==> config.mk <==
export PLATFORM = asap7
export DESIGN_NAME = conv_enc_k3
export DESIGN_NICKNAME = d
export VERILOG_FILES = /design/src/rtl/conv_enc_k3.sv
export SDC_FILE = /design/constraint.sdc
export NUM_CORES = 1
export LEC_CHECK = 0
export ABC_AREA = 1
export BUFFER_PORTS_ARGS = -buffer_cell BUFx2_ASAP7_75t_R
export CORE_MARGIN = 1.5
export CORE_UTILIZATION = 50
export CORNER = BC
export CTS_CLUSTER_DIAMETER = 15
export CTS_CLUSTER_SIZE = 14
export DETAILED_ROUTE_END_ITERATION = 7
export GPL_TIMING_DRIVEN = 0
export PLACE_DENSITY_LB_ADDON = 0.12
export SYNTH_ARGS = -nofsm -noshare
export SYNTH_HDL_FRONTEND = slang
export SYNTH_SLANG_ARGS = --single-unit
==> constraint.sdc <==
# times in ps, capacitances in fF
create_clock -name clk -period 210 [get_ports clk]
set_clock_uncertainty 10 [all_clocks]
set_input_delay 42 -clock clk [delete_from_list [all_inputs] [get_ports clk]]
set_output_delay 42 -clock clk [all_outputs]
set_load 10 [all_outputs]
==> src/rtl/conv_enc_k3.sv <==
// Rate-1/2, K=3 convolutional encoder (g0=111, g1=101) with valid/ready framing.
// Each frame of FRAME_LEN data bits is followed by two zero tail bits, so the trellis ends in state 00.
module conv_enc_k3 #(
  parameter int FRAME_LEN = 8
) (
  input  logic       clk,
  input  logic       rst,
  input  logic       start,
  input  logic       din,
  input  logic       din_valid,
  output logic       din_ready,
  output logic [1:0] sym_out,
  output logic       sym_valid,
  input  logic       sym_ready,
  output logic       sym_last,
  output logic       frame_done,
  output logic       busy,
  output logic [1:0] enc_state
);

  localparam int CW = $clog2(FRAME_LEN + 1);
  localparam logic [CW-1:0] LAST_CNT = CW'(FRAME_LEN - 1);

  typedef enum logic [1:0] {
    IDLE = 2'd0,
    DATA = 2'd1,
    TAIL = 2'd2
  } state_t;

  state_t          r_fsm;
  logic [1:0]      r_enc;
  logic [CW-1:0]   r_cnt;
  logic            r_tail;
  logic [1:0]      r_sym;
  logic            r_vld;
  logic            r_last;
  logic            r_done;
  logic            w_slot_free;

  // Symbol {c0,c1} for input u in state {s1,s0}, s1 being the newest bit.
  function automatic logic [1:0] enc_sym(input logic u, input logic [1:0] st);
    return {u ^ st[1] ^ st[0], u ^ st[0]};
  endfunction

  assign w_slot_free = !r_vld | sym_ready;
  assign din_ready   = (r_fsm == DATA) & w_slot_free;
  assign sym_out     = r_sym;
  assign sym_valid   = r_vld;
  assign sym_last    = r_last;
  assign frame_done  = r_done;
  assign busy        = (r_fsm != IDLE) | r_vld;
  assign enc_state   = r_enc;

  // Framing FSM, encoder shift register and registered output slot.
  always_ff @(posedge clk or negedge rst) begin
    if (!rst) begin
      r_fsm  <= IDLE;
      r_enc  <= 2'b00;
      r_cnt  <= '0;
      r_tail <= 1'b0;
      r_sym  <= 2'b00;
      r_vld  <= 1'b0;
      r_last <= 1'b0;
      r_done <= 1'b0;
    end else begin
      r_done <= r_vld & sym_ready & r_last;
      // A consumed symbol frees the slot unless a new one is loaded below.
      if (r_vld & sym_ready) begin
        r_vld  <= 1'b0;
        r_last <= 1'b0;
      end
      case (r_fsm)
        IDLE: begin
          if (start) begin
            r_fsm <= DATA;
            r_enc <= 2'b00;
            r_cnt <= '0;
          end
        end
        DATA: begin
          if (din_valid & w_slot_free) begin
            r_sym  <= enc_sym(din, r_enc);
            r_vld  <= 1'b1;
            r_last <= 1'b0;
            r_enc  <= {din, r_enc[1]};
            r_cnt  <= r_cnt + CW'(1);
            if (r_cnt == LAST_CNT) begin
              r_fsm  <= TAIL;
              r_tail <= 1'b0;
            end
          end
        end
        TAIL: begin
          if (w_slot_free) begin
            r_sym  <= enc_sym(1'b0, r_enc);
            r_vld  <= 1'b1;
            r_last <= r_tail;
            r_enc  <= {1'b0, r_enc[1]};
            if (r_tail) begin
              r_fsm <= IDLE;
            end else begin
              r_tail <= 1'b1;
            end
          end
        end
        default: r_fsm <= IDLE;
      endcase
    end
  end

endmodule

==> summary.txt <==
Die
  • Initial Util: 51.9%
  • Die Wd: 8.00 um
  • DIE AREA: 64.1 um2
  • Die height: 8.00 um
  • FP Rows: 18
  • IO Count: 15
  • Core Region: approximately 24 um2

Timing
  • Slew of the pin with the lowest slew margin: approximately 49 ps
  • Fin crit share: a little over nine tenths
  • Unrepaired setup endpoints after global routing: false
  • Max-slew violation count: 0
  • Setup-failing EPs final: 0
  • Setup TNS: 0 ps
  • Fin crit period: 204 ps
  • Peak Freq: between 4000 and 5000 MHz
  • Final worst-path setup slack: roughly 6.2 ps
  • Relative slew slack: 84.6%
  • Final number of hold-violating endpoints: 0

Drt
  • Final wirelength: 210 um
  • DR iter-0 viols: 32
  • Vias: 887
  • Post-route ant nets: 0
  • Via density: 5.41
  • Avg WL per Cell: 1.28 um
  • DR pass1 iterations: 2
  • DR DRC count: 0

Critical path
  • Worst reg-to-reg path cell count: 8
  • Setup crit end kind: output port
  • Crit path DAT: 152 ps
  • RR Startpoint: r_fsm[1]
  • Critical path class: flip-flop to output port
  • RR Endpoint: enc_state[0]
  • Crit-path max FO: 4
  • Worst setup SP type: flip-flop
  • R2R Setup Slk: around 10 ps
  • Worst endpoint required time: 158 ps

Clocking
  • Root Driver: BUFx2
  • Post-CTS resize count: 0
  • Clock Sinks: 14
  • CTS tree: done
  • CTS Buffer Depth: 2
  • Cts hold-fix bufs: 0
  • Num CTS Buffers: 3
  • Reg clk slew, reported paths: around 17 ps
  • Clock network latency to the later pin of the worst-skew pair: 31 ps
  • CTS H-tree lvls: 1

Synthesis
  • Yosys cell types: 20
  • Synth Cell Area: 12.5 um2
  • #FFs+latches synth: 14
  • Synth Instances: 93
  • Syn Area/Cell: 0.135 um2
  • Yosys Warn Count: 1
  • Seq/Total Area, Yosys: 42.4%

Final layout
  • Filler cell count: 138
  • Ant. Diodes: 0
  • Layout area overhead: 26.3%
  • Post-Layout Cell Count: 164
  • Share of layout cells above drive strength 1: 26.6%
  • Nets: around 140

Power
  • Pleak: 7.58 nW
  • PD cells: 38900 mW/mm2
  • Power Total: approximately 610 uW
  • Peak VDD IR: 0.0121 V

GRT
  • First-pass GRT wire length: 365 um
  • Total Routing Usage GR: under 10%
  • Pin count of the biggest net entering global routing: 15
  • Gr ovfl total: 0
  • Vias in the first global route: 841

Run status
  • Outcome: completed

Placed design
  • PortBufs: 14
  • Place WS: roughly 15 ps
  • Post-DP HPWL: roughly 170 um
  • # placed instances: 156
  • Routability Congestion: ~0.48

Flow run
  • Max Cap Viol: 0

Min path
  • Hold crit path type: input pin to asynchronous set/reset pin
## report_power, final
group          internal [mW]  switching (mW)  leakage (nW)
Clock                 0.0194          0.0311         0.130
Combinational          0.130           0.251          5.88
Sequential             0.146          0.0376          1.57
## cell families after synthesis
logic type / Yosys count / share of synthesized area (%)
compound gates: 23 / 21.1
xor+xnor: 1 / 1.28
buf+inv: 18 / 6.64
flops: 14 / 42.4
other cells: 1 / 0.349
simple gates: 36 / 28.3
## layout make-up
cell class              count  area, um2  share of cell area [%]
tie cells                  14      0.612                    3.87
clock buffers               3      0.219                    1.38
repair buffers             19       1.46                    9.22
inverters                  18      0.831                    5.25
multi-input cells          60       6.34                    40.1
flip-flops and latches     14       5.31                    33.5
well taps                  36       1.05                    6.64
## worst max-delay path, cell delays in order (launching register included)
cell,delay [ps]
DFFASRHQNx1,56
NOR2x1,24
NOR2x1,13
BUFx2,27
## synth_stat cells, drive strengths merged
| cell type | n | area, um2 |
|---|---|---|
| AND2 | 4 | 0.350 |
| AND3 | 3 | 0.262 |
| AO21 | 6 | 0.525 |
| AO221 | 1 | 0.146 |
| AOI21 | 3 | 0.350 |
| AOI211 | 1 | 0.175 |
| DFFASRHQN | 14 | 5.31 |
| INV | 18 | 0.831 |
| NAND2 | 13 | 1.25 |
| NOR2 | 13 | 1.31 |
| NOR3 | 1 | 0.160 |
| OA21 | 1 | 0.102 |
| OAI21 | 9 | 1.05 |
| OAI22 | 2 | 0.292 |
| OR4 | 2 | 0.204 |
| TIEHI | 1 | 0.0437 |
| XNOR2 | 1 | 0.160 |
## cells in the final DEF, fill, tap and decap left out, types with 2 or more instances in the layout
cell type / n
NAND2x2: 2
INVx1: 17
BUFx3: 5
AND3x1: 3
AND2x2: 4
NOR2x2: 3
NAND2x1: 11
OR4x1: 2
AO21x1: 6
BUFx2: 17
NOR2x1: 10
OAI21x1: 9
OAI22x1: 2
TIEHIx1: 14
DFFASRHQNx1: 14
AOI21x1: 3
## per-stage QoR
step	cell area, um2	util (%)	hold WS, ps
3_3_place_gp	15.2	62.8	27.9
3_5_place_dp	15.2	62.8	28.5
2_1_floorplan	13.1	-	15.1
5_1_grt	15.8	65.5	3.12
6_report	15.8	65.5	3.71
4_1_cts	15.6	64.4	3.53
## sequential cells by signal, summed over array words and instances (netlist names)
register / flops
r_fsm: 2
sym_valid: 1
sym_out: 2
frame_done: 1
r_tail: 1
sym_last: 1
r_cnt: 4
enc_state: 2
## routing by layer
metal	vias to the layer above	share of wire [%]	track usage [%]	routed length (um)
M1	352	-	-	-
M2	483	37	9.10	77
M3	38	50	8.40	106
M4	14	7.6	1.05	16
M5	0	5.2	2.39	11
M6	0	0	0	0
M7	-	0	0	0
## how the worst max path moves through the flow
stage / cells past startpoint / start / endpoint
3_5_place_dp: 7 / r_fsm[1] / enc_state[0]
6_report: 3 / sym_valid / din_ready
4_1_cts: 4 / r_fsm[0] / din_ready
5_1_grt: 3 / sym_valid / din_ready
3_3_place_gp: 7 / r_fsm[1] / enc_state[1]
2_1_floorplan: 7 / r_fsm[1] / enc_state[0]
## what timing repair did
action,4_1_cts,5_1_grt
setup buffers,2,3
setup endpoints to repair,1,1
pin swaps,0,1
Power figures use the tool's default switching activity.
